===== src/rtl/sram_pattern_tester.sv =====
// SRAM self-test master: full-range write/read passes over four data patterns,
// optional looping with odd-pass inversion, and in-order read-return checking.
// Optional feature macro: ERR_CAPTURE_EN adds first-mismatch capture outputs
// err_addr/err_exp/err_got.
module sram_pattern_tester #(
  parameter int unsigned ADDR_W    = 18,
  parameter int unsigned DATA_W    = 16,
  parameter int unsigned ADDR_LAST = (1 << ADDR_W) - 1,
  parameter int unsigned MAX_OUTST = 4,
  parameter int unsigned CNT_W     = 16
) (
  input  logic                  clk,
  input  logic                  reset_,
  input  logic                  start,
  input  logic                  stop,
  input  logic                  loop_en,
  input  logic [1:0]            pattern,
  output logic                  ram_req,
  input  logic                  ram_ready,
  output logic                  ram_rd,
  output logic [ADDR_W-1:0]     ram_addr,
  output logic [DATA_W/8-1:0]   ram_be,
  output logic [DATA_W-1:0]     ram_wr_data,
  input  logic                  ram_rd_data_vld,
  input  logic [DATA_W-1:0]     ram_rd_data,
  output logic                  busy,
  output logic                  ram_match,
  output logic                  ram_mismatch,
  output logic [CNT_W-1:0]      err_count,
  output logic [CNT_W-1:0]      pass_count
`ifdef ERR_CAPTURE_EN
  ,
  output logic [ADDR_W-1:0]     err_addr,
  output logic [DATA_W-1:0]     err_exp,
  output logic [DATA_W-1:0]     err_got
`endif
);

  localparam int unsigned BE_W  = DATA_W / 8;
  localparam int unsigned OUT_W = 4;
  localparam logic [ADDR_W-1:0] ADDR_END = ADDR_W'(ADDR_LAST);
  localparam logic [OUT_W-1:0]  OUT_MAX  = OUT_W'(MAX_OUTST);

  typedef enum logic [1:0] {
    ST_IDLE  = 2'd0,
    ST_WRITE = 2'd1,
    ST_READ  = 2'd2,
    ST_DRAIN = 2'd3
  } state_e;

  state_e              state_q, state_d;
  logic [ADDR_W-1:0]   addr_q, addr_d;
  logic [ADDR_W-1:0]   chk_addr_q, chk_addr_d;
  logic [1:0]          pat_q, pat_d;
  logic                loop_q, loop_d;
  logic                odd_q, odd_d;
  logic [OUT_W-1:0]    outst_q, outst_d;
  logic                pass_err_q, pass_err_d;
  logic                req_q, req_d;
  logic                rd_q, rd_d;
  logic [DATA_W-1:0]   wr_data_q, wr_data_d;
  logic                busy_q, busy_d;
  logic                match_q, match_d;
  logic                mism_q, mism_d;
  logic [CNT_W-1:0]    err_count_q, err_count_d;
  logic [CNT_W-1:0]    pass_count_q, pass_count_d;
  logic [BE_W-1:0]     be_q;
`ifdef ERR_CAPTURE_EN
  logic                cap_done_q, cap_done_d;
  logic [ADDR_W-1:0]   err_addr_q, err_addr_d;
  logic [DATA_W-1:0]   err_exp_q, err_exp_d;
  logic [DATA_W-1:0]   err_got_q, err_got_d;
`endif

  // Expected word for address a, pattern pat, inverted on odd passes.
  function automatic logic [DATA_W-1:0] exp_data(input logic [ADDR_W-1:0] a,
                                                 input logic [1:0]        pat,
                                                 input logic              odd);
    logic [DATA_W-1:0] base;
    logic [DATA_W-1:0] one;
    logic [ADDR_W-1:0] bit_idx;
    one     = DATA_W'(1);
    bit_idx = a % ADDR_W'(DATA_W);
    case (pat)
      2'd0:    base = DATA_W'(a);
      2'd1:    base = one << bit_idx;
      2'd2:    base = a[0] ? {BE_W{8'hAA}} : {BE_W{8'h55}};
      default: base = ~DATA_W'(a);
    endcase
    return base ^ {DATA_W{odd}};
  endfunction

  logic accept;
  logic chk_vld;
  logic chk_bad;
  logic inc;
  logic dec;
  logic [DATA_W-1:0] chk_exp;

  assign accept  = req_q & ram_ready;
  assign chk_vld = ram_rd_data_vld & ((state_q == ST_READ) | (state_q == ST_DRAIN));
  assign chk_exp = exp_data(chk_addr_q, pat_q, odd_q);
  assign chk_bad = chk_vld & (ram_rd_data != chk_exp);
  assign inc     = accept & rd_q & (state_q == ST_READ);
  assign dec     = chk_vld & (outst_q != '0);

  // Next-state, request generation and read-return checking.
  always_comb begin
    state_d      = state_q;
    addr_d       = addr_q;
    chk_addr_d   = chk_addr_q;
    pat_d        = pat_q;
    loop_d       = loop_q;
    odd_d        = odd_q;
    outst_d      = outst_q + OUT_W'(inc) - OUT_W'(dec);
    pass_err_d   = pass_err_q;
    req_d        = req_q;
    rd_d         = rd_q;
    wr_data_d    = wr_data_q;
    busy_d       = busy_q;
    match_d      = 1'b0;
    mism_d       = 1'b0;
    err_count_d  = err_count_q;
    pass_count_d = pass_count_q;
`ifdef ERR_CAPTURE_EN
    cap_done_d   = cap_done_q;
    err_addr_d   = err_addr_q;
    err_exp_d    = err_exp_q;
    err_got_d    = err_got_q;
`endif

    // Check returning read data in order.
    if (chk_vld) begin
      chk_addr_d = chk_addr_q + ADDR_W'(1);
      if (chk_bad) begin
        mism_d     = 1'b1;
        pass_err_d = 1'b1;
        if (err_count_q != {CNT_W{1'b1}}) begin
          err_count_d = err_count_q + CNT_W'(1);
        end
`ifdef ERR_CAPTURE_EN
        if (!cap_done_q) begin
          cap_done_d = 1'b1;
          err_addr_d = chk_addr_q;
          err_exp_d  = chk_exp;
          err_got_d  = ram_rd_data;
        end
`endif
      end
    end

    case (state_q)
      ST_IDLE: begin
        req_d = 1'b0;
        rd_d  = 1'b0;
        if (start) begin
          state_d      = ST_WRITE;
          pat_d        = pattern;
          loop_d       = loop_en;
          odd_d        = 1'b0;
          addr_d       = '0;
          chk_addr_d   = '0;
          outst_d      = '0;
          pass_err_d   = 1'b0;
          err_count_d  = '0;
          pass_count_d = '0;
          busy_d       = 1'b1;
          req_d        = 1'b1;
          wr_data_d    = exp_data('0, pattern, 1'b0);
`ifdef ERR_CAPTURE_EN
          cap_done_d   = 1'b0;
          err_addr_d   = '0;
          err_exp_d    = '0;
          err_got_d    = '0;
`endif
        end
      end

      ST_WRITE: begin
        req_d = 1'b1;
        rd_d  = 1'b0;
        if (accept) begin
          if (addr_q == ADDR_END) begin
            state_d = ST_READ;
            addr_d  = '0;
            rd_d    = 1'b1;
          end else begin
            addr_d    = addr_q + ADDR_W'(1);
            wr_data_d = exp_data(addr_q + ADDR_W'(1), pat_q, odd_q);
          end
        end
      end

      ST_READ: begin
        rd_d = 1'b1;
        if (accept && (addr_q == ADDR_END)) begin
          state_d = ST_DRAIN;
          req_d   = 1'b0;
          rd_d    = 1'b0;
        end else begin
          if (accept) begin
            addr_d = addr_q + ADDR_W'(1);
          end
          req_d = (outst_d != OUT_MAX);
        end
      end

      default: begin
        req_d = 1'b0;
        rd_d  = 1'b0;
        if (outst_q == '0) begin
          pass_count_d = pass_count_q + CNT_W'(1);
          match_d      = ~pass_err_d;
          if (loop_q && !stop) begin
            state_d    = ST_WRITE;
            odd_d      = ~odd_q;
            addr_d     = '0;
            chk_addr_d = '0;
            pass_err_d = 1'b0;
            req_d      = 1'b1;
            wr_data_d  = exp_data('0, pat_q, ~odd_q);
          end else begin
            state_d = ST_IDLE;
            busy_d  = 1'b0;
          end
        end
      end
    endcase
  end

  // State and output registers.
  always_ff @(posedge clk or negedge reset_) begin
    if (!reset_) begin
      state_q      <= ST_IDLE;
      addr_q       <= '0;
      chk_addr_q   <= '0;
      pat_q        <= '0;
      loop_q       <= 1'b0;
      odd_q        <= 1'b0;
      outst_q      <= '0;
      pass_err_q   <= 1'b0;
      req_q        <= 1'b0;
      rd_q         <= 1'b0;
      wr_data_q    <= '0;
      busy_q       <= 1'b0;
      match_q      <= 1'b0;
      mism_q       <= 1'b0;
      err_count_q  <= '0;
      pass_count_q <= '0;
      be_q         <= '0;
`ifdef ERR_CAPTURE_EN
      cap_done_q   <= 1'b0;
      err_addr_q   <= '0;
      err_exp_q    <= '0;
      err_got_q    <= '0;
`endif
    end else begin
      state_q      <= state_d;
      addr_q       <= addr_d;
      chk_addr_q   <= chk_addr_d;
      pat_q        <= pat_d;
      loop_q       <= loop_d;
      odd_q        <= odd_d;
      outst_q      <= outst_d;
      pass_err_q   <= pass_err_d;
      req_q        <= req_d;
      rd_q         <= rd_d;
      wr_data_q    <= wr_data_d;
      busy_q       <= busy_d;
      match_q      <= match_d;
      mism_q       <= mism_d;
      err_count_q  <= err_count_d;
      pass_count_q <= pass_count_d;
      be_q         <= '1;
`ifdef ERR_CAPTURE_EN
      cap_done_q   <= cap_done_d;
      err_addr_q   <= err_addr_d;
      err_exp_q    <= err_exp_d;
      err_got_q    <= err_got_d;
`endif
    end
  end

  assign ram_req      = req_q;
  assign ram_rd       = rd_q;
  assign ram_addr     = addr_q;
  assign ram_be       = be_q;
  assign ram_wr_data  = wr_data_q;
  assign busy         = busy_q;
  assign ram_match    = match_q;
  assign ram_mismatch = mism_q;
  assign err_count    = err_count_q;
  assign pass_count   = pass_count_q;
`ifdef ERR_CAPTURE_EN
  assign err_addr     = err_addr_q;
  assign err_exp      = err_exp_q;
  assign err_got      = err_got_q;
`endif

endmodule

===== config.mk =====
export PLATFORM = asap7
export DESIGN_NAME = sram_pattern_tester
export DESIGN_NICKNAME = d
export VERILOG_FILES = /design/src/rtl/sram_pattern_tester.sv
export SDC_FILE = /design/constraint.sdc
export NUM_CORES = 1
export LEC_CHECK = 0
export CORE_UTILIZATION = 25
export CORNER = WC
export CTS_CLUSTER_SIZE = 40
export DETAILED_ROUTE_END_ITERATION = 10
export DONT_BUFFER_PORTS = 1
export PLACE_DENSITY = 0.52
export SETUP_SLACK_MARGIN = 40.0
export SLEW_MARGIN = 10
export SYNTH_ARGS = -nofsm -noshare
export SYNTH_HDL_FRONTEND = slang
export SYNTH_SLANG_ARGS = --single-unit

===== constraint.sdc =====
# times in ps, capacitances in fF
create_clock -name clk -period 725 [get_ports clk]
set_clock_uncertainty 10 [all_clocks]
set_input_delay 36.25 -clock clk [delete_from_list [all_inputs] [get_ports clk]]
set_output_delay 36.25 -clock clk [all_outputs]
set_load 2 [all_outputs]

==> results of run 1 <==
## worst max-delay path, stage by stage (launching register included)
cell and delay (ps):
DFFASRHQNx1 113, BUFx3 49, BUFx6f 32, BUFx2 33, NAND2x1 18, AO21x1 26, OA211x2 45, XNOR2x2 61
OR4x1 57, AO221x2 73, BUFx6f 40, NAND2x2 24, XNOR2x2 58, AOI21x1 18
## kinds of logic after synthesis
| kind of cell | Yosys count | synth area share, % |
|---|---|---|
| xor gates and xnor gates | 73 | 11.1 |
| buffers and inverters | 147 | 8.08 |
| DFF | 99 | 35.7 |
| AOI/OAI and AO/OA | 195 | 20.7 |
| adders and majority gates | 1 | 0.194 |
| and+or+nand+nor | 274 | 24.2 |
| other | 1 | 0.0416 |
## per-layer routing
metal / part of all wire, % / track usage [%] / vias up
M7: 0 / 0 / -
M6: 0 / 0 / 0
M5: 3.4 / 1.69 / 0
M4: 9.1 / 2.52 / 71
M3: 48 / 11.5 / 388
M2: 40 / 13.8 / 4260
M1: - / - / 2858
## Yosys cell counts (22+ instances only)
cell	count	area, um2
DFFASRHQNx1	99	37.5
INVx1	94	4.11
XNOR2x2	54	8.66
NAND2x1	47	4.11
AO21x1	45	3.94
AND2x2	42	3.67
OAI21x1	42	4.90
OR3x1	40	3.50
OA21x2	39	3.98
AND3x1	35	3.06
BUFx2	34	2.48
NOR2x1	32	2.80
OR2x2	22	1.92
## report_power, final
group | leakage (nW) | total (mW) | internal, mW | switching [mW]
sequential | 206 | 0.187 | 0.156 | 0.0301
combinational | 988 | 0.535 | 0.261 | 0.273
clock | 32.6 | 0.0785 | 0.0327 | 0.0457
## worst paths after layout
path | startpoint | endpoint | slack, ps | cells after the start
max reg2reg | pat_q[0] | err_count[7] | 30 | 13
min in group asynchronous | reset_ | ram_be[0] | 33 | 6
min | stop | odd_q | 5 | 4
max in group asynchronous | reset_ | ram_addr[1] | 505 | 8
max | pat_q[0] | err_count[7] | 30 | 13
min reg2reg | err_count[15] | err_count[15] | 79 | 1
## cell type report
class / count / area, um2
Clock buffer: 12 / 1.50
Clock inverter: 4 / 0.365
Fill cell: 1917 / 295
Inverter: 96 / 4.26
Multi-Input combinational cell: 544 / 59.7
Sequential cell: 99 / 37.5
Tap cell: 150 / 4.37
Tie cell: 100 / 4.37
Timing Repair Buffer: 78 / 7.17
## per-stage QoR
stage          area, um2  std cells  total power [mW]
6_report             119       1083             0.800
5_1_grt              119       1083             0.838
4_1_cts              117       1074             0.800
3_5_place_dp         113       1028             0.709
3_3_place_gp         113       1028             0.708
2_1_floorplan        110        889             0.651
## registers in the layout (all words and copies together), names as in the netlist
| name | flops |
|---|---|
| busy | 1 |
| chk_addr_q | 16 |
| err_count | 16 |
| loop_q | 1 |
| odd_q | 1 |
| outst_q | 4 |
| pass_count | 16 |
| pass_err_q | 1 |
| pat_q | 2 |
| ram_addr | 18 |
| ram_be | 1 |
| ram_match | 1 |
| ram_mismatch | 1 |
| ram_rd | 1 |
| ram_req | 1 |
| ram_wr_data | 16 |
| state_q | 2 |
## repair_timing
action / in CTS / in global routing
endpoints found under the setup margin: 16 / 18
gates cloned: 0 / 2
setup buffers: 10 / 3
hold buffers: 20 / 2
hold endpoints to repair: 120 / 1
pin swaps: 2 / 8
==> flow_summary.ini, run 1 <==
[routing]
routed_via_density = 7.00
post-route-drc-count = 0
drt_iter0_drc = 191
wl_m4_um = 234
ant_nets = 0
wire_per_inst_um = 2.37
dr_wl_m3_um = 1230
wl_um = 2570
firstDrtPassIters = 4
num_vias = 7577
wl_m2_um = 1020

[worst_setup_path]
crit_required_ps = 784
worstPathArrival_ps = 754
cp-end-kind = register
path_class = reg -> reg
startpoint_type = register
crit_fanout = 6

[yosys]
synth.avg_cell_area_um2 = 0.133
yosysWarnings = 1
synthFlopType = DFFASRHQNx1
synth.cell_area_um2 = 105
synthCells = 790
ys_seq_area_share_pct = 35.7
synthDistinctLibCells = 49
synth_seq_cells = 99
async_flop_share_pct = 100

[timing]
whs_ps = 5.10
rsz0062_at_grt = yes
setup_viol = 0
worst_slew_pin_slew_ps = 228
hold_violations = 0
final.setup.worst_slack_ps = 30.2
period_share_pct = 95.8
maxSlewViolCount = 0
max_clock_freq_ghz = 1.44
slew_headroom_pct = 28.9
finalCriticalPeriod_ps = 695
tns_ps = 0

[hold_path]
min_path_type = in -> reg

[clock_tree]
cts.sinks = 99
cts_tree = built
cts_made_buffers = 9
clk_path_buf_depth = 2
clk-insertion-delay-late_ps = 101
clk_pin_slew_ps = 46
htree_levels = 3
cts-root-buf = BUFx4

[finish]
antennaDiodeCount = 0
fin_util_pct = 28.8
layout_common_cells = 100 x TIEHIx1, 99 x DFFASRHQNx1, 94 x INVx1
syn_to_final_growth_pct = 13.3
nNetsFinal = 954
drive_gt1_share_pct = 32.7
final_common_cell = TIEHIx1

[floorplanning]
die_h_um = 22.5
rows = 75
start_util_pct = 25.4
core_um2 = 414
fp.dieW_um = 22.5
io_pins = 98
dieArea_um2 = 507

[global_routing]
gr-total-overflow = 0
grt_use_total_pct = 6.00
grt_pass1_wl_um = 3800
grt_pass1_vias = 6790
grt_max_degree = 100

[place]
dp_hpwl_um = 1860
post-place-ws_ps = 13.3
gp_congestion = 0.593
port_buffers = 0

[power]
p_leak_nw = 1230
ir_drop_uv = 2440
power_density_nw_per_um2 = 6710

[status]
status = finished clean

[job]
maxCapViolCount = 0
Note: power is estimated with default switching activity, not from simulation.
==> run 2, diff against run 1 <==
- ABC_AREA: not set -> 1
==> flow_summary.ini, run 2 <==
[hold_path]
worstHoldStart = ram_ready
worstHoldPathCells = 4
min_path_type = in -> reg

[global_routing]
grt_max_degree = 75
grt_pass1_vias = 7156
grt_use_total_pct = 5.61
grt_pass1_wl_um = 3950
gr-total-overflow = 0

[finish]
nNetsFinal = 1082
largest_reg_flops = 18
final_common_cell = INVx1
antennaDiodeCount = 0
fin_util_pct = 27.8
layout_common_cells = 153 x INVx1, 146 x NAND2x1, 100 x TIEHIx1
n_fill_cell = 2180
drive_gt1_share_pct = 17.9
syn_to_final_growth_pct = 9.74

[worst_setup_path]
crit_fanout = 10
rr_worst_depth = 14
critPathMaxStageDelay_ps = 120
cp.depth = 14
r2r_start = pat_q[1]
cp_slowest_cell = DFFASRHQNx1
critPathLaunch = pat_q[1]
cp-end-kind = register
worstPathArrival_ps = 693
crit_family = simple AND/OR/NAND/NOR gates
cp.buffers_inverters = 3
path_class = reg -> reg
worstPathCellList = INVx3 > NAND2x2 > NOR2x1 > INVx3 > NAND2x1 > NAND2x1 > XOR2x2 > NAND2x1 > NOR2x1 > NAND2x1 > OAI21x1 > BUFx6f > OAI21x1 > AOI21x1
crit_required_ps = 763
crit_top_cell = NAND2x1
startpoint_type = register

[floorplanning]
io_pins = 98
dieArea_um2 = 555
die_h_um = 23.6
start_util_pct = 25.4
core_um2 = 458
rows = 79
fp.dieW_um = 23.6

[clock_tree]
clk-insertion-delay-late_ps = 86
clk_path_buf_depth = 2
cts-root-buf = BUFx8
cts_made_buffers = 9
cts.sinks = 99
cts_tree = built
clk_pin_slew_ps = 32
htree_levels = 3

[yosys]
yosys.area_share.xor_xnor_pct = 6.90
synthCells = 943
synth-compound-area-share_pct = 20.7
synthTopCellsByArea = DFFASRHQNx1 32%, NAND2x1 11%, NOR2x1 7.2%
synth_fa_ha_area_share_pct = 0.176
yosysWarnings = 1
ys_top_cells_by_count = 153 x INVx1, 146 x NAND2x1, 99 x DFFASRHQNx1, 96 x NOR2x1, 57 x AOI21x1
synthDistinctLibCells = 39
synth_comb_area_leader = simple AND/OR/NAND/NOR gates
synth.top_cell.area_share_pct = 32.3
synthFlopType = DFFASRHQNx1
synth_top_area_cell = DFFASRHQNx1
synth.cell_area_um2 = 116
async_flop_share_pct = 100
yosys.area_share.simple_pct = 31.1
ys_seq_area_share_pct = 32.3
synth.avg_cell_area_um2 = 0.123
synth_most_common_cell = INVx1
synth_seq_cells = 99

[timing]
finalCriticalPeriod_ps = 655
tns_ps = 0
final.setup.worst_slack_ps = 70.0
max_clock_freq_ghz = 1.53
period_share_pct = 90.4
slew_headroom_pct = 25.4
rsz0062_at_grt = no
maxSlewViolCount = 0
whs_ps = 6.09
setup_viol = 0
worst_slew_pin_slew_ps = 239
hold_violations = 0

[power]
p_leak_nw = 1210
ir_drop_uv = 3190
power_density_nw_per_um2 = 6880

[place]
post-place-ws_ps = 69.1
port_buffers = 0
dp_hpwl_um = 1940
gp_congestion = 0.552

[routing]
firstDrtPassIters = 4
routed_via_density = 6.50
wire_per_inst_um = 2.08
post-route-drc-count = 0
wl_um = 2540
num_vias = 7927
ant_nets = 0
drt_iter0_drc = 149

[status]
status = finished clean

[job]
maxCapViolCount = 0
-- run 2: repair_timing --
| action | 4_1_cts | 5_1_grt |
|---|---|---|
| setup buffers | 0 | 0 |
| setup endpoints to repair | 0 | 10 |
| hold endpoints to repair | 107 | 3 |
| hold buffers | 17 | 1 |
-- run 2: stage by stage --
step / cells / instance area [um2] / total power, mW
5_1_grt: 1219 / 128 / 0.925
3_3_place_gp: 1185 / 124 / 0.786
3_5_place_dp: 1185 / 124 / 0.789
4_1_cts: 1218 / 127 / 0.888
6_report: 1219 / 128 / 0.878
2_1_floorplan: 1042 / 121 / 0.731
-- run 2: layout make-up --
| type | instances | area, um2 | area share (%) |
|---|---|---|---|
| clock inverter | 7 | 0.744 | 0.583 |
| multi-input combinational | 647 | 68.4 | 53.7 |
| sequential | 99 | 37.5 | 29.4 |
| timing repair buffer | 40 | 3.21 | 2.52 |
| inverter | 159 | 7.07 | 5.54 |
| tap | 158 | 4.61 | 3.61 |
| clock buffer | 9 | 1.57 | 1.23 |
| tie | 100 | 4.37 | 3.43 |
-- run 2: kinds of logic after synthesis --
group / count (synthesis)
and+or+nand+nor: 387
adders and majority gates: 1
xor gates and xnor gates: 50
buffers and inverters: 196
DFF: 99
AOI/OAI and AO/OA: 209
other: 1
-- run 2: worst paths after layout --
kind | endpoint | slack, ps
worst max-delay path | err_count[0] | 70
worst min-delay path | ram_req | 6
worst max register to register | err_count[0] | 70
worst min register to register | ram_wr_data[6] | 75
max in group asynchronous | ram_addr[5] | 528
min in group asynchronous | ram_wr_data[2] | 21
-- run 2: layer usage --
layer | vias to the layer above | routed length (um) | track usage [%]
M1 | 3117 | - | -
M2 | 4410 | 1120 | 13.7
M3 | 337 | 1120 | 10.1
M4 | 63 | 225 | 2.28
M5 | 0 | 69 | 1.62
M6 | 0 | 0 | 0
M7 | - | 0 | 0
-- run 2: power breakdown --
group / switching (mW) / total [mW] / internal [mW]
Sequential: 0.0409 / 0.202 / 0.161
Combinational: 0.346 / 0.586 / 0.239
Clock: 0.0514 / 0.0898 / 0.0383
-- run 2: worst reg2reg max path, delay by kind of cell (launching register included) --
kind	cells	stage delay, ps
XOR/XNOR	1	52
flip-flops	1	120
AO/OA/AOI/OAI	3	107
buffers and inverters	3	135
AND/OR/NAND/NOR	7	195
==> run 3, diff against run 2 <==
- PLACE_DENSITY: 0.52 -> 0.53
- clock period: 725 -> 590 ps (I/O delays scaled with it)
==> flow_summary.ini, run 3 (synthesized netlist as in run 2, its figures left out) <==
[routing]
post-route-drc-count = 0
wl_m2_um = 1100
drt_iter0_drc = 144
ant_nets = 0
routed_via_density = 6.42
num_vias = 8385
dr_wl_m3_um = 1290
firstDrtPassIters = 4
wire_per_inst_um = 2.04
wl_um = 2670
wl_m4_um = 202

[finish]
final_area_um2 = 137
largest_reg_flops = 18
layout_common_cells = 150 x INVx1, 129 x NAND2x1, 100 x TIEHIx1
fin_util_pct = 29.9
antennaDiodeCount = 0
syn_to_final_growth_pct = 17.9
nNetsFinal = 1170
final_common_cell = INVx1
drive_gt1_share_pct = 26.9

[clock_tree]
clk_path_buf_depth = 2
clk_pin_slew_ps = 28
cts_tree = built
cts-root-buf = BUFx8
htree_levels = 3
cts.sinks = 99
cts_made_buffers = 9
clk-insertion-delay-late_ps = 85

[timing]
slew_headroom_pct = 35.7
period_share_pct = 98.0
worst_slew_pin_slew_ps = 206
max_clock_freq_ghz = 1.73
finalCriticalPeriod_ps = 578
maxSlewViolCount = 0
rsz0062_at_grt = yes
setup_viol = 0
final.setup.worst_slack_ps = 11.8
hold_violations = 0

[worst_setup_path]
cp-end-kind = register
path_class = reg -> reg
cp_slowest_cell = DFFASRHQNx1
startpoint_type = register
critPathMaxStageDelay_ps = 109
crit_required_ps = 627
worstPathCellList = INVx2 > NAND2x2 > NOR2x2 > NAND2x1 > NAND2x1 > XOR2x2 > NOR2x1 > AND2x2 > NAND2x1 > OAI21x1 > BUFx6f > NAND2x1 > AOI21x1
worstPathArrival_ps = 615
crit_family = simple AND/OR/NAND/NOR gates
crit_top_cell = NAND2x1
cp.buffers_inverters = 2
crit_fanout = 9

[hold_path]
min_path_type = in -> async

[global_routing]
top_usage_layer = M2
grt.m2_usage_pct = 13.5
grt_max_degree = 71
gr-total-overflow = 0
grt_pass1_vias = 7571
use_m4_pct = 1.99
grt_pass1_wl_um = 4050
use_m3_pct = 11.1
grt_use_total_pct = 5.75

[floorplanning]
rows = 79
fp.dieW_um = 23.6
io_pins = 98
core_um2 = 458
dieArea_um2 = 555
die_h_um = 23.6
start_util_pct = 25.4

[status]
status = finished clean

[place]
post-place-ws_ps = 5.65
dp_hpwl_um = 2020
port_buffers = 0
placed_cell_area_um2 = 128
gp_congestion = 0.555

[power]
p_leak_nw = 1400
ir_drop_uv = 3150
power_density_nw_per_um2 = 8660
power_mw = 1.19

[job]
maxCapViolCount = 0
-- run 3: cell types whose count changed in the layout (fill, tap and decap cells not counted), sizes merged --
cell and change:
INV -2, NAND2 +1, BUF +89
-- run 3: worst reg2reg max path, delay by kind of cell (launching register included) --
family / cells / stage delay [ps]
and+or+nand+nor: 8 / 237
DFF: 1 / 109
buffers and inverters: 2 / 86
AOI/OAI and AO/OA: 2 / 59
xor gates and xnor gates: 1 / 42
-- run 3: power by group --
group	internal, mW	total, mW	switching [mW]
clock network	0.0530	0.111	0.0583
logic	0.363	0.834	0.471
registers	0.198	0.241	0.0432
total	0.613	1.19	0.572
-- run 3: final timing paths --
kind | start | to | slack, ps | cells past startpoint
hold / removal | reset_ | pat_q[0] | 3 | 3
hold reg to reg | ram_wr_data[5] | ram_wr_data[5] | 74 | 1
setup / recovery | pat_q[0] | err_count[7] | 12 | 13
min in group clk | ram_rd_data_vld | chk_addr_q[1] | 10 | 4
max in group asynchronous | reset_ | ram_addr[1] | 409 | 4
setup reg to reg | pat_q[0] | err_count[7] | 12 | 13
-- run 3: layout make-up --
class / count / area (um2)
Clock buffer: 11 / 1.92
Clock inverter: 5 / 0.437
Fill cell: 2156 / 321
Inverter: 159 / 7.14
Multi-Input combinational cell: 648 / 70.2
Sequential cell: 99 / 37.5
Tap cell: 158 / 4.61
Tie cell: 100 / 4.37
Timing Repair Buffer: 127 / 10.8
-- run 3: per-stage QoR --
step                setup TNS [ps]  cells  hold WS [ps]
floorplan                        0   1042         -8.75
global placement                 0   1231         -5.90
detailed placement               0   1231         -6.19
CTS                              0   1273          4.32
global route                  -172   1307          3.64
finish                           0   1307          2.96
-- run 3: per-layer routing --
metal  vias to the layer above  part of all wire, %
M1                        3293                    -
M2                        4694                   41
M3                         329                   48
M4                          69                  7.6
M5                           0                  2.8
M6                           0                    0
M7                           -                    0
-- run 3: repair_timing --
| action | in CTS | in global routing |
|---|---|---|
| gates cloned | 0 | 3 |
| hold buffers | 19 | 0 |
| endpoints found under the hold margin | 116 | 0 |
| pin swaps | 8 | 25 |
| endpoints found under the setup margin | 36 | 62 |
| setup buffers | 7 | 31 |
